File: config.mk
export PLATFORM = ihp-sg13g2
export DESIGN_NAME = mips_instr_issue
export DESIGN_NICKNAME = d
export VERILOG_FILES = /design/src/rtl/mips_pkg.sv /design/src/rtl/mips_prog_ram.sv /design/src/rtl/mips_instr_issue.sv
export SDC_FILE = /design/constraint.sdc
export NUM_CORES = 1
export LEC_CHECK = 0
export ABC_AREA = 1
export BUFFER_PORTS_ARGS = -buffer_cell sg13g2_buf_2
export CORE_MARGIN = 17
export CORE_UTILIZATION = 62
export CTS_CLUSTER_SIZE = 4
export DETAILED_ROUTE_END_ITERATION = 10
export PLACE_DENSITY = 0.84
export SYNTH_ARGS = -nofsm -noshare
export SYNTH_HDL_FRONTEND = slang
export SYNTH_SLANG_ARGS = --single-unit
File: constraint.sdc
create_clock -name clk -period 1.8 [get_ports clk]
set_input_delay 0.18 -clock clk [delete_from_list [all_inputs] [get_ports clk]]
set_output_delay 0.18 -clock clk [all_outputs]
set_load 0.02 [all_outputs]
File: src/rtl/mips_pkg.sv
`default_nettype none
// ============================================================================
// Module   : mips_pkg
// Brief    : R-type field layout, NOP, funct codes and issue FSM state type.
// Revision : 1.0 - initial release
// ============================================================================
package mips_pkg;

    localparam int OPCODE_LSB = 26;
    localparam int OPCODE_W   = 6;
    localparam int RS_LSB     = 21;
    localparam int RS_W       = 5;
    localparam int RT_LSB     = 16;
    localparam int RT_W       = 5;
    localparam int RD_LSB     = 11;
    localparam int RD_W       = 5;
    localparam int SHAMT_LSB  = 6;
    localparam int SHAMT_W    = 5;
    localparam int FUNCT_LSB  = 0;
    localparam int FUNCT_W    = 6;

    // sll $0,$0,0 encodes as all zeros
    localparam logic [31:0] MIPS_NOP = 32'h0000_0000;

    localparam logic [5:0] FUNCT_SLL = 6'h00;
    localparam logic [5:0] FUNCT_ADD = 6'h20;
    localparam logic [5:0] FUNCT_SUB = 6'h22;
    localparam logic [5:0] FUNCT_AND = 6'h24;
    localparam logic [5:0] FUNCT_OR  = 6'h25;
    localparam logic [5:0] FUNCT_SLT = 6'h2A;

    typedef enum logic [1:0] {
        IDLE  = 2'd0,
        FETCH = 2'd1,
        ISSUE = 2'd2,
        DONE  = 2'd3
    } issue_state_t;

    function automatic logic [31:0] mips_rtype(
        input logic [4:0] rs,
        input logic [4:0] rt,
        input logic [4:0] rd,
        input logic [4:0] shamt,
        input logic [5:0] funct
    );
        logic [31:0] w_word;
        w_word = '0;
        w_word[RS_LSB    +: RS_W]    = rs;
        w_word[RT_LSB    +: RT_W]    = rt;
        w_word[RD_LSB    +: RD_W]    = rd;
        w_word[SHAMT_LSB +: SHAMT_W] = shamt;
        w_word[FUNCT_LSB +: FUNCT_W] = funct;
        return w_word;
    endfunction

endpackage
`default_nettype wire

File: src/rtl/mips_prog_ram.sv
`default_nettype none
// ============================================================================
// Module   : mips_prog_ram
// Brief    : DEPTH x 32 program store, one write port, one registered
//            write-first read port. Contents are not reset.
// Revision : 1.0 - initial release
// ============================================================================
module mips_prog_ram #(
    parameter int DEPTH = 16,
    parameter int AW    = 4
) (
    input  logic          clk,
    input  logic          i_wr_en,
    input  logic [AW-1:0] i_wr_addr,
    input  logic [31:0]   i_wr_data,
    input  logic          i_rd_en,
    input  logic [AW-1:0] i_rd_addr,
    output logic [31:0]   o_rd_data
);

    logic [31:0] r_mem [DEPTH];
    logic [31:0] r_rd_data;

    always_ff @(posedge clk) begin
        if (i_wr_en) begin
            r_mem[i_wr_addr] <= i_wr_data;
        end
        if (i_rd_en) begin
            r_rd_data <= (i_wr_en && (i_wr_addr == i_rd_addr)) ? i_wr_data : r_mem[i_rd_addr];
        end
    end

    assign o_rd_data = r_rd_data;

endmodule
`default_nettype wire

File: src/rtl/mips_instr_issue.sv
`default_nettype none
// ============================================================================
// Module   : mips_instr_issue
// Brief    : Host-loaded program buffer issuing one R-type word per accepted
//            transfer. Define MIPS_ISSUE_LOOP_EN to wrap and repeat forever.
// Revision : 1.0 - initial release
// ============================================================================
module mips_instr_issue
    import mips_pkg::*;
#(
    parameter int DEPTH = 16,
    parameter int AW    = 4
) (
    input  logic          clk,
    input  logic          reset,
    input  logic          load_en,
    input  logic [AW-1:0] load_addr,
    input  logic [31:0]   load_data,
    input  logic [AW:0]   prog_len,
    input  logic          start,
    input  logic          core_ready,
    output logic [31:0]   instr,
    output logic          instr_valid,
    output logic [AW:0]   pc,
    output logic          busy,
    output logic          done,
    output logic          load_err
);

    localparam logic [AW:0]   c_depth   = (AW+1)'(DEPTH);
    localparam logic [AW:0]   c_one     = (AW+1)'(1);
    localparam logic [AW-1:0] c_addr_one = AW'(1);

    issue_state_t  r_state;
    issue_state_t  w_next_state;
    logic [AW:0]   r_pc;
    logic [AW:0]   r_len_q;
    logic          r_done;
    logic          r_load_err;
    logic          w_valid;
    logic          w_busy;
    logic          w_transfer;
    logic          w_last;
    logic          w_wr_en;
    logic          w_rd_en;
    logic [AW-1:0] w_rd_addr;
    logic [31:0]   w_rd_data;
    logic [AW:0]   w_len_clamped;

    assign w_len_clamped = (prog_len > c_depth) ? c_depth : prog_len;
    assign w_transfer    = w_valid & core_ready;
    assign w_last        = (r_pc == r_len_q - c_one);
    assign w_wr_en       = load_en & ~w_busy;
    // Read address runs one word ahead of pc so back-to-back transfers need no bubble
    assign w_rd_en       = (r_state == FETCH) | w_transfer;
    assign w_rd_addr     = (r_state == ISSUE && !w_last) ? (r_pc[AW-1:0] + c_addr_one) : '0;

    mips_prog_ram #(
        .DEPTH (DEPTH),
        .AW    (AW)
    ) u_prog_ram (
        .clk       (clk),
        .i_wr_en   (w_wr_en),
        .i_wr_addr (load_addr),
        .i_wr_data (load_data),
        .i_rd_en   (w_rd_en),
        .i_rd_addr (w_rd_addr),
        .o_rd_data (w_rd_data)
    );

    always_ff @(posedge clk) begin
        if (reset) begin
            r_state <= IDLE;
        end else begin
            r_state <= w_next_state;
        end
    end

    always_comb begin
        w_next_state = r_state;
        case (r_state)
            IDLE: begin
                if (start) begin
                    w_next_state = (w_len_clamped == '0) ? DONE : FETCH;
                end
            end
            FETCH: w_next_state = ISSUE;
            ISSUE: begin
`ifdef MIPS_ISSUE_LOOP_EN
                w_next_state = ISSUE;
`else
                if (w_transfer && w_last) begin
                    w_next_state = DONE;
                end
`endif
            end
            DONE:    w_next_state = IDLE;
            default: w_next_state = IDLE;
        endcase
    end

    always_comb begin
        w_valid = 1'b0;
        w_busy  = 1'b0;
        case (r_state)
            FETCH: w_busy = 1'b1;
            ISSUE: begin
                w_busy  = 1'b1;
                w_valid = 1'b1;
            end
            default: begin
                w_valid = 1'b0;
                w_busy  = 1'b0;
            end
        endcase
    end

    always_ff @(posedge clk) begin
        if (reset) begin
            r_pc       <= '0;
            r_len_q    <= '0;
            r_done     <= 1'b0;
            r_load_err <= 1'b0;
        end else begin
            r_done     <= 1'b0;
            r_load_err <= load_en & w_busy;
            if (r_state == IDLE && start) begin
                r_pc    <= '0;
                r_len_q <= w_len_clamped;
                if (w_len_clamped == '0) begin
                    r_done <= 1'b1;
                end
            end else if (w_transfer) begin
                if (w_last) begin
                    r_done <= 1'b1;
`ifdef MIPS_ISSUE_LOOP_EN
                    r_pc   <= '0;
`endif
                end else begin
                    r_pc <= r_pc + c_one;
                end
            end
        end
    end

    assign instr       = w_valid ? w_rd_data : MIPS_NOP;
    assign instr_valid = w_valid;
    assign pc          = r_pc;
    assign busy        = w_busy;
    assign done        = r_done;
    assign load_err    = r_load_err;

endmodule
`default_nettype wire

# == Word level (Yosys, flattened, before mapping) ==
# Memories as Yosys holds them, arrays and structs flattened. A register that Yosys moved wholly into a read port is not among the register bits.
# Index checks and enable logic that the tools add are counted.
# word_totals
regBits,14
latchBits,0
ramBits,512
romBits,0
input_bits,46
output_inout_bits,41
word_cells,47
mem_count,1
# mem_list
memory,depth,width,rd,rd_clocked_by_memory_dff,wr,line_no,rtl
u_prog_ram.r_mem,16,32,1,1,1,mips_prog_ram.sv:21,logic [31:0] r_mem [DEPTH];
# classes
addsub,3
multipliers,0
div,0
n_lt_le_gt_ge,1
eq_ne,6
n_shift,0
mux,15
bitwise_logic,6
n_reduce_logical,10
# op_table
op,count
32-bit two-way mux,1
1-bit two-way mux,8
2-bit one-hot mux with 4 select lines,1
2-bit two-way mux,3
5-bit by 1-bit adder with 5-bit output (second input constant),1
5-bit == test,1
5-bit > comparator (second input constant),1
5-bit zero test,1
5-bit two-way mux,1
5-bit by 1-bit subtractor with 5-bit output (second input constant),1
4-bit by 1-bit adder with 4-bit output (second input constant),1
2-bit == test (second input constant),2
4-bit two-way mux,1
2-bit AND reduction,2
2-bit OR reduction,2
1-bit AND,3
1-bit logical AND,3
2-bit by 1-bit == test with 1-bit output (second input constant),1
2-bit zero test,1
2-bit by 1-bit != test with 1-bit output (second input constant),1
2-bit != test (second input constant),1
1-bit NOT,2
1-bit zero test,1
1-bit OR,1

# == Logic depth before layout (Yosys ltp) ==
# Gate-level depths: netlist (run 1).
# depth
depth_word,7
ltp_mapped,21

# == Hierarchy ==
# Synthesis (run 1) repeated with hierarchy kept, for this count alone.
# unflattened
cells_unflattened,3539
area_unflattened_um2,54408.3
# modules_own_cells
module,instances,cells_per_inst,area_each_um2,seq_area_each_um2
mips_prog_ram,1,3382,52503.3,26649.9
mips_instr_issue,1,157,1905.0,685.8

# == Least setup slack after synthesis (run 1) ==
# No wires, ideal clock.
# synth_timing
path_kind,flip-flop to flip-flop
from,reg r_pc[4] (netlist: pc[4])
to,reg u_prog_ram.r_rd_data[21] (netlist: u_prog_ram.o_rd_data[21]) (read register of u_prog_ram.r_mem)
setup_time_ns,0.117
arrival_ns,1.521
t_required_ns,1.683
path_slack_ns,0.161
stages_incl_launch_ff,19
path_buffers,5
synth_period_minus_slack_ns,1.639
path_cell_list,dfrbpq_1 -> buf_8 -> xnor2_1 -> a21oi_2 -> nor2_2 -> nor2_2 -> nand2_2 -> buf_8 -> nand3_1 -> buf_8 -> buf_16 -> buf_16 -> nand2b_2 -> nand3_1 -> nand2_1 -> nand3_1 -> nand2_2 -> nand2_2 -> nand2_2
# synth_via
elab_chain_cells,4
# synth_lines
item,line_no,rtl
start: declaration,mips_instr_issue.sv:36,logic [AW:0] r_pc;
start signal: assignment,mips_instr_issue.sv:140,r_pc <= r_pc + c_one;
5-bit == test,mips_instr_issue.sv:52,assign w_last = (r_pc == r_len_q - c_one);
1-bit zero test,mips_instr_issue.sv:56,assign w_rd_addr = (r_state == ISSUE && !w_last) ? (r_pc[AW-1:0] + c_addr_one) : '0;
1-bit logical AND,mips_instr_issue.sv:56,
4-bit two-way mux,mips_instr_issue.sv:56,
end: declaration,mips_prog_ram.sv:22,logic [31:0] r_rd_data;
# No other way between the ends.
# A chain may end at the register's enable or synchronous reset.

# == Worst setup path in the final report (run 1) ==
# layout_timing
from,reg r_pc[2] (netlist: pc[2])
to,reg u_prog_ram.r_rd_data[29] (netlist: u_prog_ram.o_rd_data[29]) (read register of u_prog_ram.r_mem)
# layout_via
elab_chain_cells,4
elab_cells_between_ends,5
# layout_lines
item,line_no
"parallel branches: the longest is 3 deep, another holds 4-bit by 1-bit adder with 4-bit output",--
4-bit two-way mux (*),mips_instr_issue.sv:56
# Every way passes the cells marked *.

==> qor.txt, run 1 <==
Filler cell count = 2369
Design Power = 0.0565 W
Buffers on Ports = 86
Final hold violations = 0
# Taps = 0
Vias per inst = 7.45
Reg2reg setup slack = -0.28 ns
Reg-to-Reg End = u_prog_ram.o_rd_data[29]
Seq/Total Area, Yosys = 50.7%
Max Clk Rate = 0.481 GHz
Cell Area, Placed = 59600 µm²
Share of cells above drive strength 1 = 20.8%
Peak VDD IR = 27.1 mV
Routability congestion estimate = 0.467
DR vias = 34100
Worst Path Required = 2.08 ns
CP Capture Type = flip-flop
Root Buffer = buf_16
Highest metal used = Metal5
CP cell instances = inv_1 -> nand2_1 -> nand2_2 -> inv_1 -> buf_2 -> buf_2 -> nor2_1 -> nor2_1 -> a21oi_2 -> nand2_1 -> nand3_1 -> nand2_2 -> nand2_2 -> nand2_2
First-pass detailed-route iteration total = 5
Final worst slack = -0.278 ns
Critical path launch point type = flip-flop
Syn Inst Count = 3418
Row Count = 77
Final wirelength = 191 mm
Min-Delay Path Class = in -> reg
Failing checks = max-fanout violations, negative setup slack
DRC errors left = 0
Clock Path Buffers = 4
Synth-to-layout area growth = 33.1%
CTS clk-pin slew, worst paths = 0.02 ns
Reg-to-Reg Start = pc[2]
Distinct cells, synth = 32
Commonest non-fill, non-tap cell in the layout = nand2_1
Commonest non-fill, non-tap cells in the layout = nand2_1, tiehi, dfrbpq_1, o21ai_1, buf_1
Critical path's slowest cell = dfrbpq_1
Yosys warns = 1
GR Overflow Total = 0
Pwr Density = 788 nW/µm²
Leak = 1700 nW
Final setup viols = 32
Worst slew pin tran = 0.366 ns
Wire per inst = 41.7 µm
Routed Metal3 length = 71.7 mm
Max Cap Viol = 0
ANT cells = 0
Worst Hold Depth = 4
Worst Hold End = r_len_q[2]
Max-fanout violation count = 1
R2r worst-path depth = 14
Placement Setup Slack = -0.174 ns
Yosys reg bits = 558
Wl on Metal2 = 75.1 mm
Initial antenna violation count = 0
Run status = finished, violations left
H-tree Lvls = 5
Slew margin rel. = 85.4%
Largest net degree at the start of global routing = 17
Peak per-stage delay on the critical path = 0.24 ns
CTS tree = done
Slew Viols, Final = 0
Io pins = 87
Die Height = 329 µm
Total CTS buffers = 189
ANT nets after route = 0
DRT iter0 DRCs = 5043
Wire length of the first global-routing pass = 236 mm
Number of global-route vias before repair = 29700
Mean Syn Cell Area = 15.8 µm²
Crit-path max FO = 8
Core Box Area = 85600 µm²
Die Wd = 329 µm
Final instance area = 71700 µm²
RSZ-0062 raised after global routing = yes
Post-layout min period = 2.08 ns
Die Area = 108000 µm²
Clk_skew = 0.0185 ns
Initial Util = 62.9%
DP HPWL = 85.6 mm
Tot GR Track Use = 19.1%
CP most frequent cell = nand2_2
Tcrit/Tclk final = 115%
Hold Startpoint = prog_len[4]
Critical path start-end classification = reg -> reg
Metal4 wire len = 41.4 mm
Skew-Pair Late Insertion Delay = 0.41 ns
Mapped Area = 53900 µm²
CTS Sinks = 558
CP arrival = 2.36 ns
Nets = 4618
==> timing repair <==
action                                  4_1_cts  5_1_grt
resized for setup                           126      209
endpoints found under the hold margin        25        1
hold buffers                                 20        1
endpoints found under the setup margin      273      397
pin swaps                                    41      116
setup buffers                                29       47
==> cells by family (layout without fill, tap and decap cells) <==
logic type	after synthesis	after routing	synth area share (%)
AND/OR/NAND/NOR	1779	1779	28.1
buffers and inverters	442	1050	10.1
AO/OA/AOI/OAI	633	633	11.0
flip-flops	558	558	50.7
other	1	558	0.0135
XOR/XNOR	5	5	0.135
==> flip-flops by register name, summed over array words and instances, names as in the netlist <==
name	cells
u_prog_ram.o_rd_data	32
r_state	2
u_prog_ram.r_mem	512
r_len_q	5
load_err	1
done	1
pc	5
==> how the worst max path moves through the flow <==
stage                     slack (ns)  cells after the start       start                        to
after floorplan                 0.16                     18       pc[4]  u_prog_ram.o_rd_data[21]
after global routing           -0.36                     19  r_len_q[0]  u_prog_ram.o_rd_data[16]
after detailed placement       -0.17                     19       pc[4]   u_prog_ram.o_rd_data[7]
final                          -0.28                     14       pc[2]  u_prog_ram.o_rd_data[29]
after global placement         -0.03                     13  r_state[1]   u_prog_ram.r_mem[5][23]
after CTS                      -0.02                     17  r_len_q[4]  u_prog_ram.o_rd_data[19]
==> routing by layer <==
layer   vias up  global-route usage, %
Metal5        -                  0.171
Metal4      352                   4.84
Metal3     4808                   27.4
Metal2    15700                   46.2
Metal1    13300                      -
==> area by class of cell <==
class | instances | area, µm² | area share (%)
Clock buffer | 201 | 9120 | 12.7
Sequential cell | 558 | 27400 | 38.1
Inverter | 150 | 847 | 1.18
Tie cell | 558 | 4050 | 5.64
Clock inverter | 1 | 7.26 | 0.0101
Timing Repair Buffer | 698 | 8830 | 12.3
Multi-Input combinational cell | 2417 | 21500 | 30.0
==> critical path, delay by kind of cell, from the launching register on <==
family | cells | cell delay, ns
AND/OR/NAND/NOR | 9 | 0.95
buffers and inverters | 4 | 0.65
flip-flops | 1 | 0.24
AO/OA/AOI/OAI | 1 | 0.11
==> through the flow <==
stage	TNS (ns)	hold slack, ns	std cells	util [%]
2_1_floorplan	0	0.265	3975	-
3_3_place_gp	-0.181	0.274	4289	69.5
3_5_place_dp	-1.73	0.279	4291	69.5
4_1_cts	-0.0461	0.00200	4539	81.8
5_1_grt	-10.59	0.0238	4583	83.8
6_report	-6.86	0.0564	4583	83.8
==> Yosys cell counts (all sizes together) <==
cell type  count  share of area, %
nor3           8              0.16
a22oi          1             0.020
nor4           1             0.020
nand3        199               3.4
a21oi        110               2.1
nand2b       284               5.4
nand4         94               1.9
nor2b         55              0.95
and3           2             0.047
dfrbpq       558                51
nand3b         2             0.047
xnor2          3             0.081
nand2        846                12
a21o           1             0.024
xor2           2             0.054
nor2         288               4.2
o21ai        521               8.8
tiehi          1             0.013
buf          292               8.5
inv          150               1.5
==> power breakdown <==
group	total, W	internal [W]	switching, W
registers	0.0246	0.0225	0.00208
clock network	0.0224	0.0162	0.00621
logic	0.00958	0.00383	0.00575
No activity file was read; power rests on OpenSTA's default activity.
==> run 2, diff against run 1 <==
--- a/config.mk
+++ b/config.mk
@@ -9,7 +9,6 @@
 export BUFFER_PORTS_ARGS = -buffer_cell sg13g2_buf_2
 export CORE_MARGIN = 17
 export CORE_UTILIZATION = 62
-export CTS_CLUSTER_SIZE = 4
 export DETAILED_ROUTE_END_ITERATION = 10
 export PLACE_DENSITY = 0.84
 export SYNTH_ARGS = -nofsm -noshare
==> constraint.sdc (replaced) <==
create_clock -name clk -period 1.8 [get_ports clk]
set_input_delay 0.54 -clock clk [delete_from_list [all_inputs] [get_ports clk]]
set_output_delay 0.54 -clock clk [all_outputs]
set_load 0.02 [all_outputs]
==> run 2 against run 1 <==
The flow still finishes with violations (max-fanout violations, negative setup slack). Design area fell by 8.4%. Register-to-register slack gained 0.20 ns. Worst hold slack better by 0.23 ns. Routed wire length decreased by 35%. Sequential cell count unchanged. Setup slack gained 0.20 ns. Clock-buffer cell count down 104. Critical path type unchanged. Largest cell class unchanged. Largest power group unchanged. Highest routed layer unchanged.
==> qor.txt, run 2 (synthesized netlist as in run 1, its figures left out) <==
Die Wd = 329 µm
Commonest non-fill, non-tap cells in the layout = nand2_1, tiehi, dfrbpq_1, o21ai_1, buf_1
Worst Hold End = u_prog_ram.r_mem[13][28]
DRT iter0 DRCs = 2105
Die Area = 108000 µm²
Leak = 1800 nW
Io pins = 87
Crit-path max FO = 8
Cell Area, Placed = 59600 µm²
Tcrit/Tclk final = 104%
Critical path launch point type = flip-flop
R2r worst-path depth = 19
CTS tree = done
ANT nets after route = 0
Core Box Area = 85600 µm²
Reg with most FFs = u_prog_ram.r_mem
Largest net degree at the start of global routing = 17
Final hold slack = 0.285 ns
Max Clk Rate = 0.532 GHz
Filler cell count = 3309
Initial antenna violation count = 0
RSZ-0062 raised after global routing = yes
Die Height = 329 µm
Design Power = 0.0435 W
Hold Buf Count CTS = 0
Clock Path Buffers = 3
Critical path start-end classification = reg -> reg
Worst Path Required = 2.01 ns
# Taps = 0
Final setup viols = 27
Run status = finished, violations left
First-pass detailed-route iteration total = 5
Failing checks = max-fanout violations, negative setup slack
Final worst slack = -0.0786 ns
CP Capture Type = flip-flop
Reg-to-Reg End = u_prog_ram.o_rd_data[27]
DR vias = 26700
Routability congestion estimate = 0.469
Inst Count DP = 4288
Reg2reg setup slack = -0.08 ns
Wire per inst = 28.1 µm
CP arrival = 2.09 ns
Slew Viols, Final = 0
Reg-to-Reg Start = r_len_q[4]
CTS clk-pin slew, worst paths = 0.03 ns
Total CTS buffers = 87
Post-layout min period = 1.88 ns
Clk_skew = 0.0138 ns
Buffers on Ports = 86
Pwr Density = 663 nW/µm²
DRC errors left = 0
Wire length of the first global-routing pass = 181 mm
Max Cap Viol = 0
Min-Delay Path Class = reg -> reg
Peak VDD IR = 18.2 mV
Final wirelength = 124 mm
Placement Setup Slack = -0.150 ns
Row Count = 77
Initial Util = 62.9%
Storage cell area = 27300 µm²
GR Overflow Total = 0
Slew margin rel. = 86.5%
Root Buffer = buf_16
CTS Sinks = 558
Synth-to-layout area growth = 21.9%
Skew-Pair Late Insertion Delay = 0.33 ns
Nets = 4456
Max-fanout violation count = 1
Area of the multi-input gates = 21400 µm²
H-tree Lvls = 4
Hold Startpoint = u_prog_ram.r_mem[13][28]
Final non-filler cell total = 4419
Final hold violations = 0
Share of cells above drive strength 1 = 18.0%
Max FFs per register = 512
Final instance area = 65700 µm²
ANT cells = 0
Worst Hold Depth = 2
DP HPWL = 86.6 mm
Vias per inst = 6.03
Worst slew pin tran = 0.338 ns
Tot GR Track Use = 14.2%
Commonest non-fill, non-tap cell in the layout = nand2_1
Number of global-route vias before repair = 25400
## run 2: cell count changes in the layout (fill, tap and decap cells not counted), sizes merged
cell,change
buf,-143
dlygate4sd3,-21
## run 2: metal layers
| layer | GRT usage [%] | vias to the layer above | wire length (µm) |
|---|---|---|---|
| Metal3 | 23.4 | 1401 | 55400 |
| Metal4 | 0.651 | 33 | 9000 |
| Metal1 | - | 13000 | - |
| Metal5 | 0.146 | - | 609 |
| Metal2 | 33.5 | 12300 | 59100 |
## run 2: power breakdown
| group | internal (W) | switching (W) |
|---|---|---|
| registers | 0.0225 | 0.00158 |
| clock network | 0.00782 | 0.00389 |
| logic | 0.00364 | 0.00414 |
## run 2: repair_timing
action | in CTS | in global routing
pin swaps | 8 | 103
setup endpoints to repair | 121 | 279
gates cloned | 0 | 0
resized for setup | 42 | 185
setup buffers | 11 | 25
## run 2: through the flow
step | TNS, ns | util, %
global placement | -0.583 | 69.5
floorplan | 0 | -
global route | -4.77 | 76.7
detailed placement | -1.06 | 69.5
finish | -1.01 | 76.7
CTS | -0.000824 | 75.0
## run 2: final cells by class
cell class / count / share of cell area (%)
timing repair buffer: 638 / 11.7
inverter: 150 / 1.28
tie: 558 / 6.16
multi-input combinational: 2417 / 32.5
sequential: 558 / 41.6
clock buffer: 97 / 6.70
clock inverter: 1 / 0.0110
## run 2: worst max path at each step
stage / startpoint / end / depth (start not counted)
2_1_floorplan: pc[4] / u_prog_ram.o_rd_data[21] / 18
3_3_place_gp: r_state[1] / u_prog_ram.r_mem[2][11] / 12
3_5_place_dp: pc[4] / u_prog_ram.o_rd_data[27] / 19
4_1_cts: r_len_q[4] / u_prog_ram.o_rd_data[28] / 19
5_1_grt: r_len_q[4] / u_prog_ram.o_rd_data[14] / 18
6_report: r_len_q[4] / u_prog_ram.o_rd_data[27] / 19
## run 2: worst max-delay path, cell delays in order (launching register included)
cell and delay (ns):
dfrbpq_2 0.19, xnor2_1 0.11, buf_2 0.10, nand2_2 0.04, nand2_2 0.07, nor2b_2 0.06
nor2_2 0.04, nand2_2 0.09, buf_1 0.11, nand2_2 0.07, nor2b_2 0.08, buf_8 0.11
buf_4 0.13, buf_1 0.12, nand3_1 0.16, nand3_1 0.08, nand2_1 0.07, nand2_2 0.06
nand2_2 0.05, nand2_2 0.03
==> run 3, diff against run 2 <==
--- a/config.mk
+++ b/config.mk
@@ -8,9 +8,9 @@
 export ABC_AREA = 1
 export BUFFER_PORTS_ARGS = -buffer_cell sg13g2_buf_2
 export CORE_MARGIN = 17
-export CORE_UTILIZATION = 62
+export CORE_UTILIZATION = 55
 export DETAILED_ROUTE_END_ITERATION = 10
-export PLACE_DENSITY = 0.84
+export PLACE_DENSITY = 0.78
 export SYNTH_ARGS = -nofsm -noshare
 export SYNTH_HDL_FRONTEND = slang
 export SYNTH_SLANG_ARGS = --single-unit
==> constraint.sdc (replaced) <==
create_clock -name clk -period 1.7 [get_ports clk]
set_input_delay 0.51 -clock clk [delete_from_list [all_inputs] [get_ports clk]]
set_output_delay 0.51 -clock clk [all_outputs]
set_load 0.02 [all_outputs]
==> run 3 against run 2 <==
The run still ends with max-fanout violations, negative setup slack unresolved. Worst hold slack worse by 0.0012 ns. Design area grew 3.2%. Setup slack worse by 0.11 ns. Total power increased by 7.2%. Sequential power rose by 5%. Core utilization is 6.7 points lower. Register-to-register slack worse by 0.11 ns. Routed wire length fell by 1.6%. Non-clock buffer count rose by 67. Critical path type unchanged. Highest routed layer unchanged.
==> qor.txt, run 3 (synthesized netlist as in run 1, its figures left out) <==
Core Box Area = 96900 µm²
Failing checks = max-fanout violations, negative setup slack
Area of the multi-input gates = 21700 µm²
DRC errors left = 0
Worst Path Required = 1.92 ns
Reg-to-Reg End = u_prog_ram.o_rd_data[19]
Post-layout min period = 1.89 ns
Slew margin rel. = 89.5%
Share of cells above drive strength 1 = 20.4%
Buffers on Ports = 86
Crit path capture = u_prog_ram.o_rd_data[19]
Initial antenna violation count = 0
Total CTS buffers = 87
Commonest non-fill, non-tap cell in the layout = nand2_1
Storage cell area = 27300 µm²
Root Buffer = buf_16
CP Capture Type = flip-flop
Synth-to-layout area growth = 25.8%
Largest net degree at the start of global routing = 17
Pwr Density = 689 nW/µm²
Critical path launch point type = flip-flop
First-pass detailed-route iteration total = 5
Reg with most FFs = u_prog_ram.r_mem
Reg-to-Reg Start = r_len_q[1]
Worst slew pin tran = 0.264 ns
Hold Buf Count CTS = 0
Leak = 2370 nW
Clk_skew = 0.00816 ns
H-tree Lvls = 4
Reg2reg setup slack = -0.19 ns
DRT iter0 DRCs = 1516
Seq pwr share = 54.2%
Max-fanout violation count = 1
Die Height = 347 µm
Final instance area = 67800 µm²
Tcrit/Tclk final = 111%
Vias per inst = 5.80
Design Power = 0.0467 W
Net switching power figure = 0.0102 W
Commonest non-fill, non-tap cells in the layout = nand2_1, tiehi, dfrbpq_1, o21ai_1, buf_1
Clock Path Buffers = 3
Final Util = 70.0%
ANT cells = 0
Row Count = 82
Initial Util = 55.6%
Wire length of the first global-routing pass = 181 mm
Max Clk Rate = 0.529 GHz
Slew Viols, Final = 0
Run status = finished, violations left
Clk pwr share = 26.6%
Wire per inst = 27.2 µm
Number of global-route vias before repair = 25700
Die Area = 120000 µm²
Nets = 4523
Min-Delay Path Class = reg -> reg
Critical path origin = r_len_q[1]
GR Overflow Total = 0
Final setup viols = 32
Combinational group share of total power = 19.3%
CP arrival = 2.11 ns
CTS tree = done
Final wirelength = 122 mm
Final worst slack = -0.192 ns
# Taps = 0
Critical path start-end classification = reg -> reg
Max FFs per register = 512
DP HPWL = 87.4 mm
CTS clk-pin slew, worst paths = 0.03 ns
RSZ-0062 raised after global routing = yes
Tot GR Track Use = 12.7%
Cell Area, Placed = 60500 µm²
Crit-path max FO = 8
CTS Sinks = 558
Final hold slack = 0.284 ns
ANT nets after route = 0
Filler cell count = 4346
Peak VDD IR = 22.8 mV
Routability congestion estimate = 0.469
Die Wd = 347 µm
Max Cap Viol = 0
Final hold violations = 0
R2r worst-path depth = 20
Skew-Pair Late Insertion Delay = 0.34 ns
Int Pwr = 0.0365 W
DR vias = 26000
Net Sw Frac = 21.8%
Io pins = 87
-- run 3: cell count changes in the layout (fill, tap and decap cells not counted), sizes merged --
cell and delta:
buf +67
-- run 3: layer usage --
| layer | vias up | share of wire (%) | wire (µm) | global-route usage [%] |
|---|---|---|---|---|
| Metal1 | 13100 | - | - | - |
| Metal2 | 12000 | 48 | 59100 | 29.6 |
| Metal3 | 950 | 46 | 56700 | 21.9 |
| Metal4 | 11 | 5.1 | 6250 | 0.213 |
| Metal5 | - | 0.073 | 89 | 0 |
-- run 3: final cells by class --
class / instances / share of cell area, %
clock buffers: 97 / 6.49
clock inverters: 1 / 0.0107
multi-input cells: 2417 / 32.0
inverters: 150 / 1.28
tie cells: 558 / 5.97
flip-flops and latches: 558 / 40.3
repair buffers: 705 / 13.9
-- run 3: power by group through the flow --
stage / Sequential [W] / Clock [W] / Combinational (W)
4_1_cts: 0.0252 / 0.0124 / 0.00837
5_1_grt: 0.0256 / 0.0129 / 0.00984
6_report: 0.0253 / 0.0124 / 0.00899
3_5_place_dp: 0.0253 / 0 / 0.00768
3_3_place_gp: 0.0253 / 0 / 0.00740
2_1_floorplan: 0.0248 / 0 / 0.00599
-- run 3: worst min-delay path by stage --
stage | startpoint | endpoint | slack, ns | cells past startpoint
2_1_floorplan | u_prog_ram.r_mem[0][12] | u_prog_ram.r_mem[0][12] | 0.27 | 2
3_3_place_gp | u_prog_ram.r_mem[8][21] | u_prog_ram.r_mem[8][21] | 0.27 | 2
3_5_place_dp | u_prog_ram.r_mem[11][29] | u_prog_ram.r_mem[11][29] | 0.28 | 2
4_1_cts | u_prog_ram.r_mem[11][29] | u_prog_ram.r_mem[11][29] | 0.29 | 2
5_1_grt | reset | done | 0.26 | 2
6_report | u_prog_ram.r_mem[10][26] | u_prog_ram.r_mem[10][26] | 0.28 | 2
-- run 3: metrics by stage --
step           setup TNS (ns)  instances  setup WS (ns)
6_report                -4.41       4486         -0.192
3_3_place_gp            -1.59       4337         -0.140
2_1_floorplan               0       3975         0.0612
4_1_cts                 -2.64       4469         -0.150
3_5_place_dp            -4.18       4340         -0.362
5_1_grt                -10.14       4486         -0.358
-- run 3: critical path, stage by stage (launching register included) --
cell      delay (ns)
dfrbpq_2        0.20
buf_2           0.09
nor3_2          0.13
nand2_2         0.08
nand2_2         0.05
nor2b_2         0.04
nor2_2          0.07
nand2_2         0.08
buf_2           0.11
buf_8           0.08
nand3_1         0.06
buf_8           0.12
buf_1           0.09
buf_8           0.10
a21oi_1         0.04
nand2_1         0.05
nand3_1         0.12
nand2_2         0.07
buf_8           0.08
nand2_2         0.05
nand2_2         0.03
-- run 3: what timing repair did --
item                       in CTS  in global routing
setup endpoints to repair      92                476
pin swaps                      80                 97
hold endpoints to repair        0                  0
setup buffers                  59                 31
resized for setup             212                163
